This design was run with a modified .lib file in place of the original IHP SG13G2 PDK's. Gate delays, capacitances and power were changed (see the excerpt below), so these are not the results of the original IHP SG13G2. The PDK's .lef, .gds and wire RC files are unchanged.

## config.mk

```make
export PLATFORM = ihp-sg13g2
export DESIGN_NAME = seq_restoring_divider
export DESIGN_NICKNAME = d
export VERILOG_FILES = /design/src/rtl/seq_restoring_divider.sv
export SDC_FILE = /design/constraint.sdc
export NUM_CORES = 1
export LEC_CHECK = 0
export ABC_AREA = 1
export BUFFER_PORTS_ARGS = -buffer_cell sg13g2_buf_2
export CORE_UTILIZATION = 51
export CTS_BUF_LIST = sg13g2_buf_16
export DETAILED_ROUTE_END_ITERATION = 8
export GPL_TIMING_DRIVEN = 0
export LIB_FILES = /design/modified/sg13g2_stdcell_typ_1p20V_25C.lib
export PLACE_DENSITY = 0.76
export SETUP_SLACK_MARGIN = 0.05
export SYNTH_ARGS = -nofsm -noshare
export SYNTH_HDL_FRONTEND = slang
export SYNTH_SLANG_ARGS = --single-unit
```

## constraint.sdc

```tcl
create_clock -name clk -period 0.8 [get_ports clk]
set_input_delay 0.16 -clock clk [delete_from_list [all_inputs] [get_ports clk]]
set_output_delay 0.16 -clock clk [all_outputs]
set_load 0.02 [all_outputs]
```

## src/rtl/seq_restoring_divider.sv

```systemverilog
// Multi-cycle unsigned restoring divider: one quotient bit per clock, MSB first.
// Divide-by-zero skips the iteration and returns all-ones / dividend.
module seq_restoring_divider #(
  parameter int WIDTH = 4
) (
  input  logic             clk,
  input  logic             rst,
  input  logic             start,
  input  logic [WIDTH-1:0] dividend,
  input  logic [WIDTH-1:0] divisor,
  output logic             busy,
  output logic             done,
  output logic [WIDTH-1:0] quotient,
  output logic [WIDTH-1:0] remainder,
  output logic             div_by_zero
);

  localparam int CW = $clog2(WIDTH);

  typedef enum logic [1:0] {IDLE, CALC, DONE} state_t;

  state_t           state, state_nxt;
  logic [CW-1:0]    cnt;
  logic [WIDTH-1:0] dvd;    // dividend bits shift out the top, quotient bits shift in below
  logic [WIDTH-1:0] dsr;
  logic [WIDTH-1:0] prem;
  logic [WIDTH:0]   shifted;
  logic [WIDTH:0]   trial;
  logic             keep;
  logic             last;
  logic             accept;

  assign accept  = start && (state != CALC);
  assign shifted = {prem, dvd[WIDTH-1]};
  assign trial   = shifted - {1'b0, dsr};
  // shifted < 2*dsr always holds, so the top bit of trial is exactly the borrow
  assign keep    = ~trial[WIDTH];
  assign last    = (cnt == CW'(WIDTH - 1));

  always_ff @(posedge clk) begin
    if (rst) state <= IDLE;
    else     state <= state_nxt;
  end

  always_comb begin
    state_nxt = state;
    busy      = 1'b0;
    done      = 1'b0;
    case (state)
      IDLE: begin
        if (accept) state_nxt = (divisor == '0) ? DONE : CALC;
      end
      CALC: begin
        busy = 1'b1;
        if (last) state_nxt = DONE;
      end
      DONE: begin
        done = 1'b1;
        if (accept) state_nxt = (divisor == '0) ? DONE : CALC;
        else        state_nxt = IDLE;
      end
      default: state_nxt = IDLE;
    endcase
  end

  always_ff @(posedge clk) begin
    if (rst) begin
      cnt         <= '0;
      dvd         <= '0;
      dsr         <= '0;
      prem        <= '0;
      quotient    <= '0;
      remainder   <= '0;
      div_by_zero <= 1'b0;
    end else if (accept) begin
      cnt  <= '0;
      dvd  <= dividend;
      dsr  <= divisor;
      prem <= '0;
      if (divisor == '0) begin
        quotient    <= '1;
        remainder   <= dividend;
        div_by_zero <= 1'b1;
      end
    end else if (state == CALC) begin
      prem <= keep ? trial[WIDTH-1:0] : shifted[WIDTH-1:0];
      dvd  <= {dvd[WIDTH-2:0], keep};
      cnt  <= cnt + CW'(1);
      if (last) begin
        quotient    <= {dvd[WIDTH-2:0], keep};
        remainder   <= keep ? trial[WIDTH-1:0] : shifted[WIDTH-1:0];
        div_by_zero <= 1'b0;
      end
    end
  end

endmodule

```

## ihp-sg13g2_excerpts/config.mk

```make
# Some lines of ihp-sg13g2/config.mk
# A value set with ?= is a default, which the design's own settings replace.
export DONT_USE_CELLS += \
sg13g2_lgcp_1 \
sg13g2_sighold \
sg13g2_slgcp_1 \
sg13g2_dfrbp_2
export IO_PLACER_V ?= Metal2
export IO_PLACER_H ?= Metal3
export MIN_ROUTING_LAYER    ?= Metal2
export MAX_ROUTING_LAYER    ?= Metal5
```

## ihp-sg13g2_excerpts/tech.lef

```lef
# Some lines of ihp-sg13g2/lef/sg13g2_tech.lef
LAYER Metal2
  TYPE ROUTING ;
  DIRECTION VERTICAL ;
  PITCH 0.48 ;
  WIDTH 0.20 ;
END Metal2
LAYER Metal3
  TYPE ROUTING ;
  DIRECTION HORIZONTAL ;
  PITCH 0.42 ;
  WIDTH 0.20 ;
END Metal3
LAYER Metal4
  TYPE ROUTING ;
  DIRECTION VERTICAL ;
  PITCH 0.48 ;
  WIDTH 0.20 ;
END Metal4
LAYER Metal5
  TYPE ROUTING ;
  DIRECTION HORIZONTAL ;
  PITCH 0.42 ;
  WIDTH 0.20 ;
END Metal5
# Some lines of ihp-sg13g2/lef/sg13g2_stdcell.lef
SITE CoreSite
  CLASS CORE ;
  SIZE 0.48 BY 3.78 ;
END CoreSite
```

## ihp-sg13g2_excerpts/setRC.tcl

```tcl
# Some lines of ihp-sg13g2/setRC.tcl
# kohm/um and pF/um, for estimates until the routed wires are extracted.
set_layer_rc -layer Metal2 -resistance 2.53519E-03 -capacitance 1.69121E-04
set_layer_rc -layer Metal3 -resistance 1.54329E-03 -capacitance 1.82832E-04
set_layer_rc -layer Metal4 -resistance 6.31424E-04 -capacitance 1.66454E-04
set_layer_rc -layer Metal5 -resistance 6.84051E-04 -capacitance 8.57431E-05
set_wire_rc -signal -resistance 2.07259E-03 -capacitance 1.73072E-04
set_wire_rc -clock -resistance 2.48603E-03 -capacitance 1.44812E-04
```

## ihp-sg13g2_excerpts/modified/cells.lib

```liberty
/* modified .lib (not the original values) */
/* Excerpt of the modified library that the flow read. Cells: for some kinds of gate, the type with
   the most instances after synthesis (run 1). It also covers part of the worst setup path after
   layout (run 1). Some of that path's arcs have their delay table, with only the index points near
   the path's slews and loads. The other tables are samples, cut to their first index points. Other
   cells, attributes and tables are omitted. */
/* /design/modified/sg13g2_stdcell_typ_1p20V_25C.lib (modified) */
library (sg13g2_stdcell_typ_1p20V_25C) {
  delay_model : table_lookup;
  capacitive_load_unit (1,pf);
  leakage_power_unit : "1pW";
  time_unit : "1ns";
  voltage_unit : "1V";
  input_threshold_pct_fall : 50;
  input_threshold_pct_rise : 50;
  nom_voltage : 1.2;
  output_threshold_pct_fall : 50;
  output_threshold_pct_rise : 50;
  slew_lower_threshold_pct_fall : 20;
  slew_lower_threshold_pct_rise : 20;
  slew_upper_threshold_pct_fall : 80;
  slew_upper_threshold_pct_rise : 80;
  power_lut_template (POWER_7x7ds1) {
    variable_1 : input_transition_time;
    variable_2 : total_output_net_capacitance;
  }
  lu_table_template (TIMING_DELAY_7x7ds1) {
    variable_1 : input_net_transition;
    variable_2 : total_output_net_capacitance;
  }
  power_lut_template (passive_POWER_7x1ds1) {
    variable_1 : input_transition_time;
  }
  cell (sg13g2_a21oi_1) {
    area : 9.072;
    cell_leakage_power : 72.1205;
    pin (Y) {
      direction : "output";
      function : "!((A1*A2)+B1)";
      timing () {
        related_pin : "A1";
        timing_sense : negative_unate;
        timing_type : combinational;
        cell_rise (TIMING_DELAY_7x7ds1) {
          index_1 ("0.0186, 0.0966");
          index_2 ("0.001, 0.0234");
          values ( \
            "0.0544158, 0.207295", \
            "0.0842714, 0.244948" \
          );
        }
      }
    }
    pin (A1) {
      direction : "input";
      capacitance : 0.0022303;
    }
    pin (A2) {
      direction : "input";
      capacitance : 0.00225662;
    }
    pin (B1) {
      direction : "input";
      capacitance : 0.00212993;
    }
  }
  cell (sg13g2_buf_2) {
    area : 9.072;
    cell_leakage_power : 85.3261;
    pin (X) {
      direction : "output";
      function : "A";
      timing () {
        related_pin : "A";
        timing_sense : positive_unate;
        timing_type : combinational;
        cell_fall (TIMING_DELAY_7x7ds1) {
          index_1 ("0.0186, 0.0966, 0.174");
          index_2 ("0.001, 0.0468");
          values ( \
            "0.0543325, 0.109086", \
            "0.0866225, 0.142533", \
            "0.107852, 0.165457" \
          );
        }
      }
    }
    pin (A) {
      direction : "input";
      capacitance : 0.0024621;
    }
  }
  cell (sg13g2_dfrbpq_1) {
    area : 48.9888;
    cell_leakage_power : 224.627;
    pin (Q) {
      direction : "output";
      function : "IQ";
    }
    pin (CLK) {
      direction : "input";
      capacitance : 0.00224344;
      internal_power () {
        rise_power (passive_POWER_7x1ds1) {
          index_1 ("0.0186, 0.0966");
          values ( \
            "0.0177853, 0.0171634" \
          );
        }
      }
    }
    pin (D) {
      direction : "input";
      capacitance : 0.00114989;
    }
    pin (RESET_B) {
      direction : "input";
      capacitance : 0.00412019;
    }
    ff (IQ,IQN) {
      clear : "RESET_B'";
      clocked_on : "CLK";
      next_state : "D";
    }
  }
  cell (sg13g2_dfrbpq_2) {
    area : 50.8032;
    pin (Q) {
      direction : "output";
      function : "IQ";
      timing () {
        related_pin : "CLK";
        timing_sense : non_unate;
        timing_type : rising_edge;
        cell_rise (TIMING_DELAY_7x7ds1) {
          index_1 ("0.0186, 0.0966");
          index_2 ("0.001, 0.0468, 0.078");
          values ( \
            "0.130634, 0.186611, 0.220587", \
            "0.159922, 0.215892, 0.249843" \
          );
        }
      }
    }
    pin (CLK) {
      direction : "input";
      capacitance : 0.00225104;
    }
    pin (D) {
      direction : "input";
      capacitance : 0.00115286;
    }
    pin (RESET_B) {
      direction : "input";
      capacitance : 0.00415588;
    }
    ff (IQ,IQN) {
      clear : "RESET_B'";
      clocked_on : "CLK";
      next_state : "D";
    }
  }
  cell (sg13g2_inv_1) {
    area : 5.4432;
    cell_leakage_power : 27.0914;
    pin (Y) {
      direction : "output";
      function : "!(A)";
      internal_power () {
        related_pin : "A";
        rise_power (POWER_7x7ds1) {
          index_1 ("0.0186, 0.0966");
          index_2 ("0.001, 0.0234");
          values ( \
            "0.00188278, 0.00242114", \
            "0.00188222, 0.00212145" \
          );
        }
      }
    }
    pin (A) {
      direction : "input";
      capacitance : 0.0029248;
    }
  }
  cell (sg13g2_inv_2) {
    area : 7.2576;
    pin (Y) {
      direction : "output";
      function : "!(A)";
      timing () {
        related_pin : "A";
        timing_sense : negative_unate;
        timing_type : combinational;
        cell_rise (TIMING_DELAY_7x7ds1) {
          index_1 ("0.0186, 0.0966");
          index_2 ("0.001, 0.0468");
          values ( \
            "0.0182394, 0.0859881", \
            "0.0343368, 0.12925" \
          );
        }
        cell_fall (TIMING_DELAY_7x7ds1) {
          index_1 ("0.0186, 0.0966");
          index_2 ("0.001, 0.0468, 0.078");
          values ( \
            "0.0176489, 0.0731002, 0.108279", \
            "0.0349025, 0.119594, 0.158141" \
          );
        }
      }
    }
    pin (A) {
      direction : "input";
      capacitance : 0.00578838;
    }
  }
  cell (sg13g2_nand2_1) {
    area : 7.2576;
    cell_leakage_power : 72.3086;
    pin (Y) {
      direction : "output";
      function : "!(A*B)";
      internal_power () {
        related_pin : "B";
        rise_power (POWER_7x7ds1) {
          index_1 ("0.0186, 0.0966, 0.174");
          index_2 ("0.001, 0.0234, 0.039");
          values ( \
            "0.00251278, 0.00270283, 0.00267104", \
            "0.00231626, 0.00252747, 0.00253417", \
            "0.00246613, 0.00244804, 0.00249584" \
          );
        }
      }
    }
    pin (A) {
      direction : "input";
      capacitance : 0.00245304;
    }
    pin (B) {
      direction : "input";
      capacitance : 0.0025314;
    }
  }
  cell (sg13g2_nand2_2) {
    area : 10.8864;
    pin (Y) {
      direction : "output";
      function : "!(A*B)";
      timing () {
        related_pin : "A";
        timing_sense : negative_unate;
        timing_type : combinational;
        cell_rise (TIMING_DELAY_7x7ds1) {
          index_1 ("0.0186, 0.0966");
          index_2 ("0.001, 0.0468");
          values ( \
            "0.0151292, 0.0641529", \
            "0.0288392, 0.0957205" \
          );
        }
      }
    }
    pin (A) {
      direction : "input";
      capacitance : 0.00475288;
    }
    pin (B) {
      direction : "input";
      capacitance : 0.00485616;
    }
  }
  cell (sg13g2_nand2b_2) {
    area : 14.5152;
    pin (Y) {
      direction : "output";
      function : "!(!A_N*B)";
      timing () {
        related_pin : "B";
        timing_sense : negative_unate;
        timing_type : combinational;
        cell_rise (TIMING_DELAY_7x7ds1) {
          index_1 ("0.0186, 0.0966, 0.174");
          index_2 ("0.001, 0.0468");
          values ( \
            "0.0149802, 0.0640171", \
            "0.0286131, 0.0956317", \
            "0.0352443, 0.120474" \
          );
        }
      }
    }
    pin (A_N) {
      direction : "input";
      capacitance : 0.00186973;
    }
    pin (B) {
      direction : "input";
      capacitance : 0.00477331;
    }
  }
  cell (sg13g2_nor2_1) {
    area : 7.2576;
    cell_leakage_power : 52.2418;
    pin (Y) {
      direction : "output";
      function : "!(A+B)";
      timing () {
        related_pin : "A";
        timing_sense : negative_unate;
        timing_type : combinational;
        cell_rise (TIMING_DELAY_7x7ds1) {
          index_1 ("0.0186, 0.0966, 0.174");
          index_2 ("0.001, 0.0234, 0.039");
          values ( \
            "0.0440453, 0.181563, 0.275831", \
            "0.0688911, 0.214242, 0.308827", \
            "0.0823914, 0.242756, 0.338547" \
          );
        }
      }
    }
    pin (A) {
      direction : "input";
      capacitance : 0.00310149;
    }
    pin (B) {
      direction : "input";
      capacitance : 0.00297744;
    }
  }
  cell (sg13g2_o21ai_1) {
    area : 9.072;
    cell_leakage_power : 55.7216;
    pin (Y) {
      direction : "output";
      function : "!((A1+A2)*B1)";
      timing () {
        related_pin : "A2";
        timing_sense : negative_unate;
        timing_type : combinational;
        cell_rise (TIMING_DELAY_7x7ds1) {
          index_1 ("0.0186, 0.0966, 0.174");
          index_2 ("0.001, 0.0234");
          values ( \
            "0.0374296, 0.138473", \
            "0.0562543, 0.161275", \
            "0.0694669, 0.183549" \
          );
        }
      }
    }
    pin (A1) {
      direction : "input";
      capacitance : 0.0028321;
    }
    pin (A2) {
      direction : "input";
      capacitance : 0.0028061;
    }
    pin (B1) {
      direction : "input";
      capacitance : 0.00269609;
    }
  }
  cell (sg13g2_tiehi) {
    area : 7.2576;
    cell_leakage_power : 40.6463;
    pin (L_HI) {
      direction : "output";
      function : "1";
    }
  }
  cell (sg13g2_xnor2_1) {
    area : 14.5152;
    cell_leakage_power : 169.447;
    pin (Y) {
      direction : "output";
      function : "!(A^B)";
      timing () {
        related_pin : "A";
        timing_sense : non_unate;
        timing_type : combinational;
        cell_rise (TIMING_DELAY_7x7ds1) {
          index_1 ("0.0186, 0.0966, 0.174");
          index_2 ("0.001, 0.0234");
          values ( \
            "0.0609236, 0.208785", \
            "0.0917703, 0.244813", \
            "0.110933, 0.275931" \
          );
        }
      }
    }
    pin (A) {
      direction : "input";
      capacitance : 0.00601532;
    }
    pin (B) {
      direction : "input";
      capacitance : 0.00544449;
    }
  }
}
```

# results with the modified .lib
* Use of the excerpt's cells after synthesis (run 1)
** Cells by type
- nand2_1 :: count 47, area 341.1 um^2
- inv_1 :: count 40, area 217.7 um^2
- dfrbpq_1 :: count 25, area 1224.7 um^2
- o21ai_1 :: count 21, area 190.5 um^2
- a21oi_1 :: count 9, area 81.6 um^2
- nand2_2 :: count 8, area 87.1 um^2
- inv_2 :: count 8, area 58.1 um^2
- nand2b_2 :: count 6, area 87.1 um^2
- xnor2_1 :: count 3, area 43.5 um^2
- buf_2 :: count 2, area 18.1 um^2
- nor2_1 :: count 2, area 14.5 um^2
- tiehi :: count 1, area 7.3 um^2
- types not in the excerpt (8) :: count 27, area 259.5 um^2
- total :: count 199, area 2630.9 um^2

* Worst setup path after layout (run 1), arc by arc
Extracted parasitics: loads include the wires, and delays are computed at the effective capacitance, not at the whole load.
** Launch
- Path kind :: register -> register
- Launch clock arrival :: 0.1161 ns
** Arc by arc
- dfrbpq_2 :: timing arc CLK to Q, edges rise to rise, input wire delay 0.0000 ns, slew at the input 0.0192 ns, fanout 2, load 0.0203 pF, cell delay 0.1543 ns
- inv_4 :: timing arc A to Y, edges rise to fall, input wire delay 0.0004 ns, slew at the input 0.0417 ns, fanout 2, load 0.0121 pF, cell delay 0.0292 ns
- nand2_2 :: timing arc A to Y, edges fall to rise, input wire delay 0.0002 ns, slew at the input 0.0192 ns, fanout 2, load 0.0114 pF, cell delay 0.0263 ns
- inv_2 :: timing arc A to Y, edges rise to fall, input wire delay 0.0002 ns, slew at the input 0.0281 ns, fanout 1, load 0.0044 pF, cell delay 0.0241 ns
- o21ai_1 :: timing arc A2 to Y, edges fall to rise, input wire delay 0.0000 ns, slew at the input 0.0148 ns, fanout 2, load 0.0068 pF, cell delay 0.0625 ns
- nand2_1 :: timing arc A to Y, edges rise to fall, input wire delay 0.0001 ns, slew at the input 0.0633 ns, fanout 1, load 0.0055 pF, cell delay 0.0475 ns
- nand2_2 :: timing arc A to Y, edges fall to rise, input wire delay 0.0000 ns, slew at the input 0.0364 ns, fanout 2, load 0.0129 pF, cell delay 0.0320 ns
- nand2_2 :: timing arc A to Y, edges rise to fall, input wire delay 0.0002 ns, slew at the input 0.0301 ns, fanout 2, load 0.0068 pF, cell delay 0.0325 ns
- nand3_1 :: timing arc A to Y, edges fall to rise, input wire delay 0.0000 ns, slew at the input 0.0351 ns, fanout 1, load 0.0058 pF, cell delay 0.0333 ns
- nand2_2 :: timing arc B to Y, edges rise to fall, input wire delay 0.0000 ns, slew at the input 0.0335 ns, fanout 2, load 0.0157 pF, cell delay 0.0523 ns
- buf_2 :: timing arc A to X, edges fall to fall, input wire delay 0.0002 ns, slew at the input 0.0423 ns, fanout 2, load 0.0120 pF, cell delay 0.0773 ns
- o21ai_1 :: timing arc A2 to Y, edges fall to rise, input wire delay 0.0002 ns, slew at the input 0.0278 ns, fanout 2, load 0.0113 pF, cell delay 0.0862 ns
- nand2_1 :: timing arc A to Y, edges rise to fall, input wire delay 0.0002 ns, slew at the input 0.0906 ns, fanout 1, load 0.0064 pF, cell delay 0.0577 ns
- nand2b_2 :: timing arc B to Y, edges fall to rise, input wire delay 0.0001 ns, slew at the input 0.0431 ns, fanout 1, load 0.0086 pF, cell delay 0.0283 ns
- nand2b_2 :: timing arc B to Y, edges rise to fall, input wire delay 0.0001 ns, slew at the input 0.0257 ns, fanout 1, load 0.0089 pF, cell delay 0.0349 ns
- inv_2 :: timing arc A to Y, edges fall to rise, input wire delay 0.0001 ns, slew at the input 0.0303 ns, fanout 1, load 0.0016 pF, cell delay 0.0216 ns
** At the end point
- Arrival :: 0.9181 ns
- Data required time :: 0.8300 ns
- Setup slack :: -0.0882 ns

# results with the modified .lib
==> metrics list, run 1 <==
- Across the run, the number of max-cap violations was 0.
- Counting the fill cells in the layout gives 195.
- P_sw: 0.674 mW
- Floorplan row count: 18
- Hold bufs inserted after CTS: 0
- Area of the multi-input gates: between 1000 and 1500 um^2
- Depth of the CTS H-tree: 2
- Number of max-fanout violations in the final report: 0
- At the placement stage, the worst setup path has a slack of -0.215 ns.
* CP most frequent cell: sg13g2_nand2_2
- Switching share of power: 0.128
* Stages on the worst setup path: 15
- Buffer levels on the longest clock path: 2
- Fin nets: roughly 300
- Outcome: complete, but fails checks
- Worst-skew pair later-pin latency: 0.12 ns
- Failing checks: negative setup slack
* Total Routed Length: roughly 5600 um
- The worst setup path is launched from a register.
- After clock tree synthesis, the clock-pin slew on the worst setup and hold paths is roughly 0.020 ns.
* Final design instance area without fill: ~3900 um^2
- sg13g2_dfrbpq_1 takes more of the synthesized area than any other cell.
* Highest attainable clock frequency: 1.13 GHz
* Antenna-violating nets left: 0
- For this run, the number of Yosys warnings is 1.
* Number of antenna violations at the first check in global routing: 0
- Part of the cycle the worst path needs: 1.11
- Area post-placement: about 3000 um^2
- The worst register-to-register path has a depth of 15.
* Die Ht: 107 um
- Maximum fanout encountered on the critical timing path: 2
- Buf/Inv on CP: 4
* Number of well taps: 0
* GR Util All Layers: 0.0636
- The first global-routing pass estimated roughly 7900 um of wire.
* Min-delay worst type: in2reg
- Worst vdd rail ir drop: 13.1 mV
- Fin Hold WS: ~0.21 ns
- The floorplan step set the die width to ~110 um.
- In the synthesized netlist, the number of instances is slightly below 200.
* Cell breakdown of the critical path: inv_4, nand2_2, inv_2, o21ai_1, nand2_1, nand2_2, nand2_2, nand3_1, nand2_2, buf_2, o21ai_1, nand2_1, nand2b_2, nand2b_2, inv_2
- Routed length on Metal4: 264 um
- At the end of routability-driven placement, the weighted congestion stood at about 0.47.
* Clock tree root driver cell: sg13g2_buf_16
* Sequential cell area: 1230 um^2
- CP top delay family: simple AND/OR/NAND/NOR gates
- For this run, the share of the core covered by cells in the final layout is 0.792.
- Number of hold violations in the final report: 0
* Share of synthesized area occupied by flip-flops and latches: 0.466
- The share of total power dissipated in the clock network is 0.318.
- Metal3 WL: between 2000 and 2500 um
* Ant. Diodes: 0
- Sinks on Clock Net: 25
- Type of element capturing the critical path: register
- The max-slew violation total from the final report is 0.
* DRC Markers: 0
- 22 I/O pins were placed.
- The worst setup path is of the reg2reg kind.
* Slowest stage cell, crit path: sg13g2_dfrbpq_2
- Worst clock skew: about 0.00074 ns
* Sequential group share of total power: 0.550
- Share of Yosys cell area claimed by the top area cell type: 0.466
* Critical register-to-register path endpoint: remainder[3]$_SDFFE_PP0P_
- Average cell area after synthesis: ~13 um^2
* FF-to-FF setup slack: -0.09 ns
- For this block, wires on Metal2 add up to 3300 um.
- Vias per std cell: 5.06
- Of the cells placed in the final design, the portion with a size suffix greater than 1 is 0.325.
- In this run, the number of DRC markers left after iteration 0 of detailed routing was 91.
* Slew at the pin closest to its max-slew limit: 0.162 ns
- Total via count in the routed design: 1447
* Total half-perimeter wirelength after legalization and detailed placement: 3520 um
- Counting distinct cell types in the post-synthesis netlist gives 20.
* Drt first pass iters: 4
- The floorplan step defined a die boundary enclosing around 11000 um^2.
- Placeable core region: approximately 4900 um^2
- The largest single stage delay on the critical path is ~0.15 ns.
- Capture point of the critical path: remainder[3]$_SDFFE_PP0P_
- The share of total power dissipated in combinational logic is 0.132.
- Data on the critical path arrives at its endpoint at between 0.9 and 1 ns.
- Largest net degree at the start of global routing: 9
* Critical path launch point: dvd[3]$_SDFFE_PP0P_
* Input/output buffers: 21
* Initial core utilization: 0.541
- Leak pwr: 59.6 nW
- Required time of the critical path: around 0.83 ns
* Mapped Area: 2630 um^2
- Relative to the synthesized area, the layout overhead comes to 46.5%.
- Setup violations remaining at the end of the flow were counted as 10.
- Setup repair after global routing could not meet its margin everywhere.
- In the post-route analysis, the smallest setup slack over all paths is -0.0882 ns.
* Number of cells on the worst hold path: 3
- CTS tree: built
* Worst flop-to-flop path startpoint: dvd[3]$_SDFFE_PP0P_
* Via count of the first global-routing pass: around 1300
* Total internal power: ~4.6 mW
- Final period demand of the worst path: between 0.8 and 0.9 ns
- For this run the aggregate overflow at the end of global routing stands at 0.
- Total power divided by cell area: 1370 nW/um^2
- After synthesis the netlist holds a flip-flop and latch count of 25.
- Leading post-synthesis cells by cell area: sg13g2_dfrbpq_1 (47%), sg13g2_nand2_1 (13%), sg13g2_inv_1 (8.3%)
- Dividing the detail-routed wire length by the instance count gives 19.6 um.
- Number of buffers added by the clock tree synthesis step: 5
* Max-Slew Margin vs Limit: 0.935
[layout by cell type (no fill, tap or decap), drive strengths merged]
master and count:
nand2b 13, tiehi 25, xnor2 3, nor3 1
xor2 2, a21oi 9, inv 52, nand3 12
nor2 3, buf 64, o21ai 21, dfrbpq 25
nand2 55, a21o 1
[tightest hold or removal path, delay by kind of cell]
family | cells | cell delay (ns)
buffers and inverters | 1 | 0.05
AOI/OAI and AO/OA | 2 | 0.08
[how the worst min path moves through the flow]
stage / start / end / slack [ns]
2_1_floorplan: cnt[0]$_SDFFE_PP0P_ / cnt[0]$_SDFFE_PP0P_ / 0.23
3_3_place_gp: quotient[3]$_SDFFE_PP0P_ / quotient[3]$_SDFFE_PP0P_ / 0.25
3_5_place_dp: div_by_zero$_SDFFE_PP0P_ / div_by_zero$_SDFFE_PP0P_ / 0.26
4_1_cts: divisor[3] / dsr[3]$_SDFFE_PP0P_ / 0.20
5_1_grt: divisor[2] / dsr[2]$_SDFFE_PP0P_ / 0.21
6_report: divisor[3] / dsr[3]$_SDFFE_PP0P_ / 0.21
[layer usage]
layer   track usage  share of wire  vias to the layer above
Metal3       0.0890           0.36                       49
Metal4      0.00257          0.047                        0
Metal1            -              -                      763
Metal5            0              0                        -
Metal2        0.174           0.59                      635
[state kept, by name (all words and copies together) (netlist names)]
name	cells
state	2
div_by_zero	1
quotient	4
remainder	4
prem	4
dvd	4
dsr	4
cnt	2
[repair_timing]
item / in CTS / in global routing
gates resized for setup: 20 / 45
setup endpoints to repair: 25 / 25
pin swaps: 7 / 16
setup buffers: 12 / 16
[cell families (layout without fill, tap and decap cells)]
family | Yosys count | count (layout) | synth area share
simple gates | 84 | 84 | 0.274
buf+inv | 53 | 116 | 0.121
compound gates | 31 | 31 | 0.108
flops | 25 | 25 | 0.466
xor+xnor | 5 | 5 | 0.0276
other cells | 1 | 25 | 0.00276
[synth_stat cells (all sizes together)]
library cell / number
a21o: 1
a21oi: 9
buf: 4
dfrbpq: 25
inv: 49
nand2: 55
nand2b: 13
nand3: 12
nor2: 3
nor3: 1
o21ai: 21
tiehi: 1
xnor2: 3
xor2: 2
[layout make-up]
class | count | share of cell area
Inverter | 49 | 0.0829
Timing Repair Buffer | 55 | 0.170
Clock buffer | 5 | 0.0589
Sequential cell | 25 | 0.320
Buffer | 4 | 0.0165
Tie cell | 25 | 0.0471
Clock inverter | 3 | 0.00424
Multi-Input combinational cell | 120 | 0.300
[stage by stage]
| step | cells | TNS (ns) | power, mW |
|---|---|---|---|
| final | 286 | -0.497 | 5.27 |
| after CTS | 271 | -0.229 | 5.09 |
| after floorplan | 223 | 0 | 3.19 |
| after global placement | 244 | -0.391 | 3.27 |
| after global routing | 286 | -1.52 | 5.39 |
| after detailed placement | 251 | -2.69 | 3.31 |
[power groups by stage]
stage                     Combinational [mW]  Clock, mW  Sequential [mW]
after CTS                              0.517       1.69             2.89
after global routing                   0.759       1.73             2.90
after global placement                 0.371          0             2.90
after detailed placement               0.400          0             2.91
after floorplan                        0.281          0             2.90
final                                  0.697       1.67             2.90
Power figures use the tool's default switching activity.
==> run 2, diff against run 1 <==
CORE_UTILIZATION = 38   (was 51)
PLACE_DENSITY = unset   (was 0.76)
# results with the modified .lib
==> run 2 against run 1 <==
Net effect: critical path type unchanged; cell count is 4.2% lower; setup slack better by 0.029 ns; total power is 1.4% lower; core utilization is 23 points lower; the run still ends with negative setup slack unresolved.
==> metrics list, run 2 (synthesis gave the netlist of run 1 again) <==
* Type of element capturing the critical path: register
* CTS tree: built
- Maximum fanout encountered on the critical timing path: 8
* Total setup violations reported at the end of the flow: 11
- Counting the fill cells in the layout gives about 380.
* Total Routed Length: between 4000 and 5000 um
- In this run the power density over the cells is 1420 nW/um^2.
* Start point of the worst hold path: divisor[3]
- Worst clock skew: 0.00109 ns
- The run finished, with violations left.
- Crit path setup slack, layout: -0.0588 ns
- The floorplan has 21 rows.
* Max-Slew Margin vs Limit: 0.938
- The first global-routing pass estimated between 7000 and 8000 um of wire.
- Min-delay worst type: in2reg
* Die Ht: 118 um
* Number of well taps: 0
- Setup repair after global routing could not meet its margin everywhere.
- Depth of the CTS H-tree: 2
- Critical path launch point: prem[0]$_SDFFE_PP0P_
- GPL Wtd Cong: about 0.47
- Drt first pass iters: 4
* Area of the multi-input gates: ~1100 um^2
- Antenna-violating nets left: 0
* Grt ovf: 0
* DRC violation total after the first TritonRoute iteration: 38
- For this run, the total global-route usage over all layers was measured as 0.0478.
- The repair_antennas step left the layout with diodes totalling 0.
- Vias per std cell: between 4 and 5
- Final period demand of the worst path: 0.859 ns
- Worst reg2reg path depth: 17
- The worst setup path is launched from a register.
* Leak pwr: about 130 nW
- For this run, design rule violations remaining after detail routing come to 0.
- Worst vdd rail ir drop: 13.0 mV
- The later pin in the worst-skew pair is clocked with a latency of ~0.12 ns.
- CTS placed an instance of sg13g2_buf_16 at the clock tree root.
- In the final layout, the share of cells above drive strength 1 is 0.288.
* Required time of the critical path: 0.83 ns
- The max-fanout violation count was 0.
- Die Width: around 120 um
* Max-slew violation count: 0
- Sinks on Clock Net: 25
- Failing checks: negative setup slack
* Largest net degree at the start of global routing: 9
- Fin nets: about 280
- Post-layout power: roughly 5.2 mW
- Count of maximum capacitance violations: 0
* Number of placed instances, taps included: between 200 and 300
- Layout overhead on the synthesized area: 39.3%
* Number of buffers added by the clock tree synthesis step: 5
- Total via count in the routed design: around 1300
* Placeable core region: 6550 um^2
- OpenSTA, run right after detailed placement, puts the worst setup slack at -0.198 ns.
- Clock-pin slew was measured on the worst setup and hold paths at 0.02 ns.
* Hold bufs inserted after CTS: 0
- Highest attainable clock frequency: between 1 and 1.5 GHz
- The die covers between 10000 and 15000 um^2.
* Non-filler cells, final: ~270
* Data arrival at the endpoint of the critical path: 0.89 ns
* Initial core utilization: 0.401
- In this run the critical register-to-register path is launched from prem[0]$_SDFFE_PP0P_.
- For the final routed database, the setup TNS stands at -0.322 ns.
* Slew at the pin closest to its max-slew limit: 0.155 ns
* Average wire length per cell after detail routing: ~17 um
* Part of the cycle the worst path needs: 1.07
- CP Class: reg2reg
- The top cell types in the final layout, fill and taps aside, are sg13g2_inv_1 (39), sg13g2_nand2_1 (39), sg13g2_tiehi (25).
* Number of top-level pins: 22
* Total half-perimeter wirelength after legalization and detailed placement: 3560 um
- Number of hold violations in the final report: 0
- Input/output buffers: 21
* Number of cells on the worst hold path: 3
- Via count of the first global-routing pass: between 1000 and 1500
- In the final layout, flip-flops and latches occupy about 1200 um^2.
* Number of antenna violations at the first check in global routing: 0
- The clock passes through at most 2 buffers.
-- run 2: area by class of cell --
cell class,instances,share of cell area
clock buffers,5,0.0619
repair buffers,43,0.146
clock inverters,3,0.00446
tie cells,25,0.0495
inverters,49,0.0842
multi-input cells,120,0.304
plain buffers,4,0.0129
flip-flops and latches,25,0.337
-- run 2: critical path, stage by stage, from the launching register on --
cell and delay [ns]:
sg13g2_dfrbpq_2 0.15, sg13g2_inv_4 0.03, sg13g2_nand2_2 0.03, sg13g2_inv_2 0.02, sg13g2_o21ai_1 0.06, sg13g2_nand2_1 0.05, sg13g2_nand2_2 0.03, sg13g2_nand2_2 0.04
sg13g2_nand2_2 0.02, sg13g2_nand2_2 0.03, sg13g2_nand2_2 0.03, sg13g2_buf_8 0.07, sg13g2_nand2_2 0.04, sg13g2_nand2_2 0.03, sg13g2_nand3_1 0.06, sg13g2_nand2_1 0.03
sg13g2_nand2_2 0.03, sg13g2_inv_2 0.02
-- run 2: worst paths after layout --
kind / to / slack, ns
max: remainder[0]$_SDFFE_PP0P_ / -0.06
min: dsr[3]$_SDFFE_PP0P_ / 0.20
max reg2reg: remainder[0]$_SDFFE_PP0P_ / -0.06
min reg2reg: state[1]$_SDFFE_PP0P_ / 0.26
-- run 2: stage by stage --
stage	hold WS, ns	cell area (um^2)	util
3_5_place_dp	0.258	3050	0.465
3_3_place_gp	0.249	3000	0.457
6_report	0.202	3670	0.559
2_1_floorplan	0.235	2810	-
4_1_cts	0.198	3470	0.530
5_1_grt	0.208	3670	0.559
-- run 2: what timing repair did --
action | in CTS | in global routing
setup buffers | 10 | 5
pin swaps | 9 | 2
setup endpoints to repair | 26 | 24
resized for setup | 23 | 21
-- run 2: per-layer routing --
metal	GRT usage	up-vias	wire [um]
Metal3	0.0684	12	1820
Metal5	0	-	0
Metal2	0.131	508	2840
Metal4	0	0	35
Metal1	-	737	-
-- run 2: report_power, final --
group	switching (mW)	internal [mW]
Clock	0.346	1.32
Sequential	0.0269	2.87
Combinational	0.261	0.366
Total	0.634	4.56
==> run 3, diff against run 2 <==
RECOVER_POWER = 50   (was unset)
# results with the modified .lib
==> run 3 against run 2 <==
Net effect: the flow still finishes with violations (negative setup slack); fmax is essentially flat; first-iteration DRC count shrank 16%; via count is 0.24% higher; worst hold slack about the same; wire length hardly changed; non-clock buffer count is the same; setup slack hardly changed; sequential cell count did not move; critical endpoint unchanged; largest cell class unchanged; highest routed layer unchanged.
==> metrics list, run 3 (synthesis gave the netlist of run 1 again) <==
* Data arrival at the endpoint of the critical path: ~0.89 ns
- The first global-routing pass estimated around 7600 um of wire.
- In the routed layout, each cell is associated on average with a via count of 4.60.
- Max-slew violation count: 0
* DRC Markers: 0
* Drt first pass iters: 4
* Fin nets: approximately 280
* Worst vdd rail ir drop: around 15 mV
* Ant. Diodes: 0
- Data on the critical path is required at its endpoint by between 0.8 and 0.9 ns.
* Die Ht: roughly 120 um
- Total via count in the routed design: around 1300
* Number of buffers added by the clock tree synthesis step: 5
- Traced cell by cell, the critical path runs through inv_4, nand2_2, inv_2, o21ai_1, nand2_1, nand2_2, nand2_2, nand2_2, nand2_2, nand2_2, buf_8, nand2_2, nand2_2, nand3_1, nand2_1, nand2_2, inv_2.
- Depth of the CTS H-tree: 2
* Initial core utilization: 0.401
* Failing checks: negative setup slack
* Via count of the first global-routing pass: 1310
- The detail route stage leaves a number of antenna-violating nets equal to 0.
- In the finished design, the share of the clock period the worst path needs comes to 1.07.
- Post-Place Worst Slack: -0.198 ns
- In this design, the stage delay of the slowest critical-path cell is approximately 0.15 ns.
* Number of hold violations in the final report: 0
- The floorplan step defined a die boundary enclosing approximately 14000 um^2.
- Setup Total Neg Slack: -0.325 ns
- CP most frequent cell: sg13g2_nand2_2
* Worst clock skew: ~0.0011 ns
- DRC violation total after the first TritonRoute iteration: 32
- Post-layout power: slightly above 5 mW
- RSZ-0062 raised after global routing: yes
- Layout overhead on the synthesized area: 38.7%
* CTS clk-pin slew, worst paths: approximately 0.020 ns
- The wire-length estimate of the detail-placed layout is between 3000 and 4000 um.
- Average wire length per cell after detail routing: around 17 um
- Sort of element at the start of the critical path: register
- Total power divided by cell area: around 1400 nW/um^2
- In this run the core area contains 21 standard-cell rows.
- Total setup violations reported at the end of the flow: 11
- Die Width: 118 um
- The total area inside the core boundary comes to between 6000 and 7000 um^2.
* Total Routed Length: between 4000 and 5000 um
* Number of well taps: 0
- Grt ovf: 0
- Buffer levels on the longest clock path: 2
* Fin Hold WS: 0.202 ns
- Across all setup checks in the final design, the least slack found is -0.0587 ns.
- Leak pwr: roughly 130 nW
- During placement, the flow inserted port buffers numbering 21.
- At the end of routability-driven placement, the weighted congestion stood at 0.469.
* Sinks on Clock Net: 25
- Number of top-level pins: 22
- For the finished layout, the period the worst path requires is 0.859 ns.
* Filler Cells Inserted: ~380
* Number of antenna violations at the first check in global routing: 0
- Type of element capturing the critical path: register
- Measured in cells, the most critical reg-to-reg path has a length of 17.
- At the pin with the least slew margin, the transition time is between 0.15 and 0.2 ns.
* Number of max-fanout violations in the final report: 0
- Across the run, the number of max-cap violations was 0.
- Across every metal layer, demand over resource in global routing totals 0.0478.
- Of the cells placed in the final design, the portion with a size suffix greater than 1 is 0.255.
- Commonest cells after routing, fill and taps aside: sg13g2_inv_1 (39), sg13g2_nand2_1 (39), sg13g2_tiehi (25)
- Number of placed instances, taps included: approximately 250
* Min-delay worst type: in2reg
- Entering global routing, the biggest net connects 9 pins.
- In this run the worst path has a maximum fanout of 8.
- Worst-skew pair later-pin latency: between 0.1 and 0.15 ns
- Max-Slew Margin vs Limit: 0.938
* Outcome: complete, but fails checks
- The worst setup path is of the reg2reg kind.
* Highest attainable clock frequency: about 1.2 GHz
- CTS placed an instance of sg13g2_buf_16 at the clock tree root.
- The worst hold path was traced through 3 stages.
- CTS tree: built
- Excluding fillers, the count of instances in the completed layout stands at roughly 270.
- Slowest stage cell, crit path: sg13g2_dfrbpq_2
run 3: where the power goes:
group          switching [mW]  internal [mW]
clock network           0.345           1.32
logic                   0.261          0.363
registers              0.0268           2.87
total                   0.633           4.56
run 3: layout make-up:
class / instances / area [um^2] / area share
flip-flops and latches: 25 / 1230 / 0.338
clock buffers: 5 / 227 / 0.0622
inverters: 49 / 308 / 0.0845
clock inverters: 3 / 16.3 / 0.00448
repair buffers: 43 / 519 / 0.142
plain buffers: 4 / 47.2 / 0.0129
multi-input cells: 120 / 1120 / 0.306
tie cells: 25 / 181 / 0.0497
run 3: worst paths after layout:
path | end | startpoint | slack [ns]
min reg2reg | quotient[1]$_SDFFE_PP0P_ | quotient[1]$_SDFFE_PP0P_ | 0.26
max | remainder[0]$_SDFFE_PP0P_ | prem[0]$_SDFFE_PP0P_ | -0.06
min | dsr[3]$_SDFFE_PP0P_ | divisor[3] | 0.20
max reg2reg | remainder[0]$_SDFFE_PP0P_ | prem[0]$_SDFFE_PP0P_ | -0.06
run 3: per-layer routing:
layer / up-vias / global-route usage / wire, um / share of wire
Metal1: 738 / - / - / -
Metal2: 510 / 0.131 / 2840 / 0.60
Metal3: 12 / 0.0684 / 1830 / 0.39
Metal4: 0 / 0 / 35 / 0.0074
Metal5: - / 0 / 0 / 0
run 3: worst max-delay path: cells and delay by family (launching register included):
| kind | cells | cell delay (ns) |
|---|---|---|
| DFF | 1 | 0.15 |
| buffers and inverters | 4 | 0.14 |
| AOI/OAI and AO/OA | 1 | 0.06 |
| and+or+nand+nor | 12 | 0.42 |
run 3: per-stage QoR:
stage / cell area [um^2] / util
after CTS: 3470 / 0.530
after global routing: 3650 / 0.557
final: 3650 / 0.557
after floorplan: 2810 / -
after global placement: 3000 / 0.457
after detailed placement: 3050 / 0.465
run 3: timing repair:
item / CTS / global route
hold buffers: 0 / 0
pin swaps: 9 / 2
setup endpoints to repair: 26 / 24
gates resized for setup: 23 / 21
setup buffers: 10 / 5
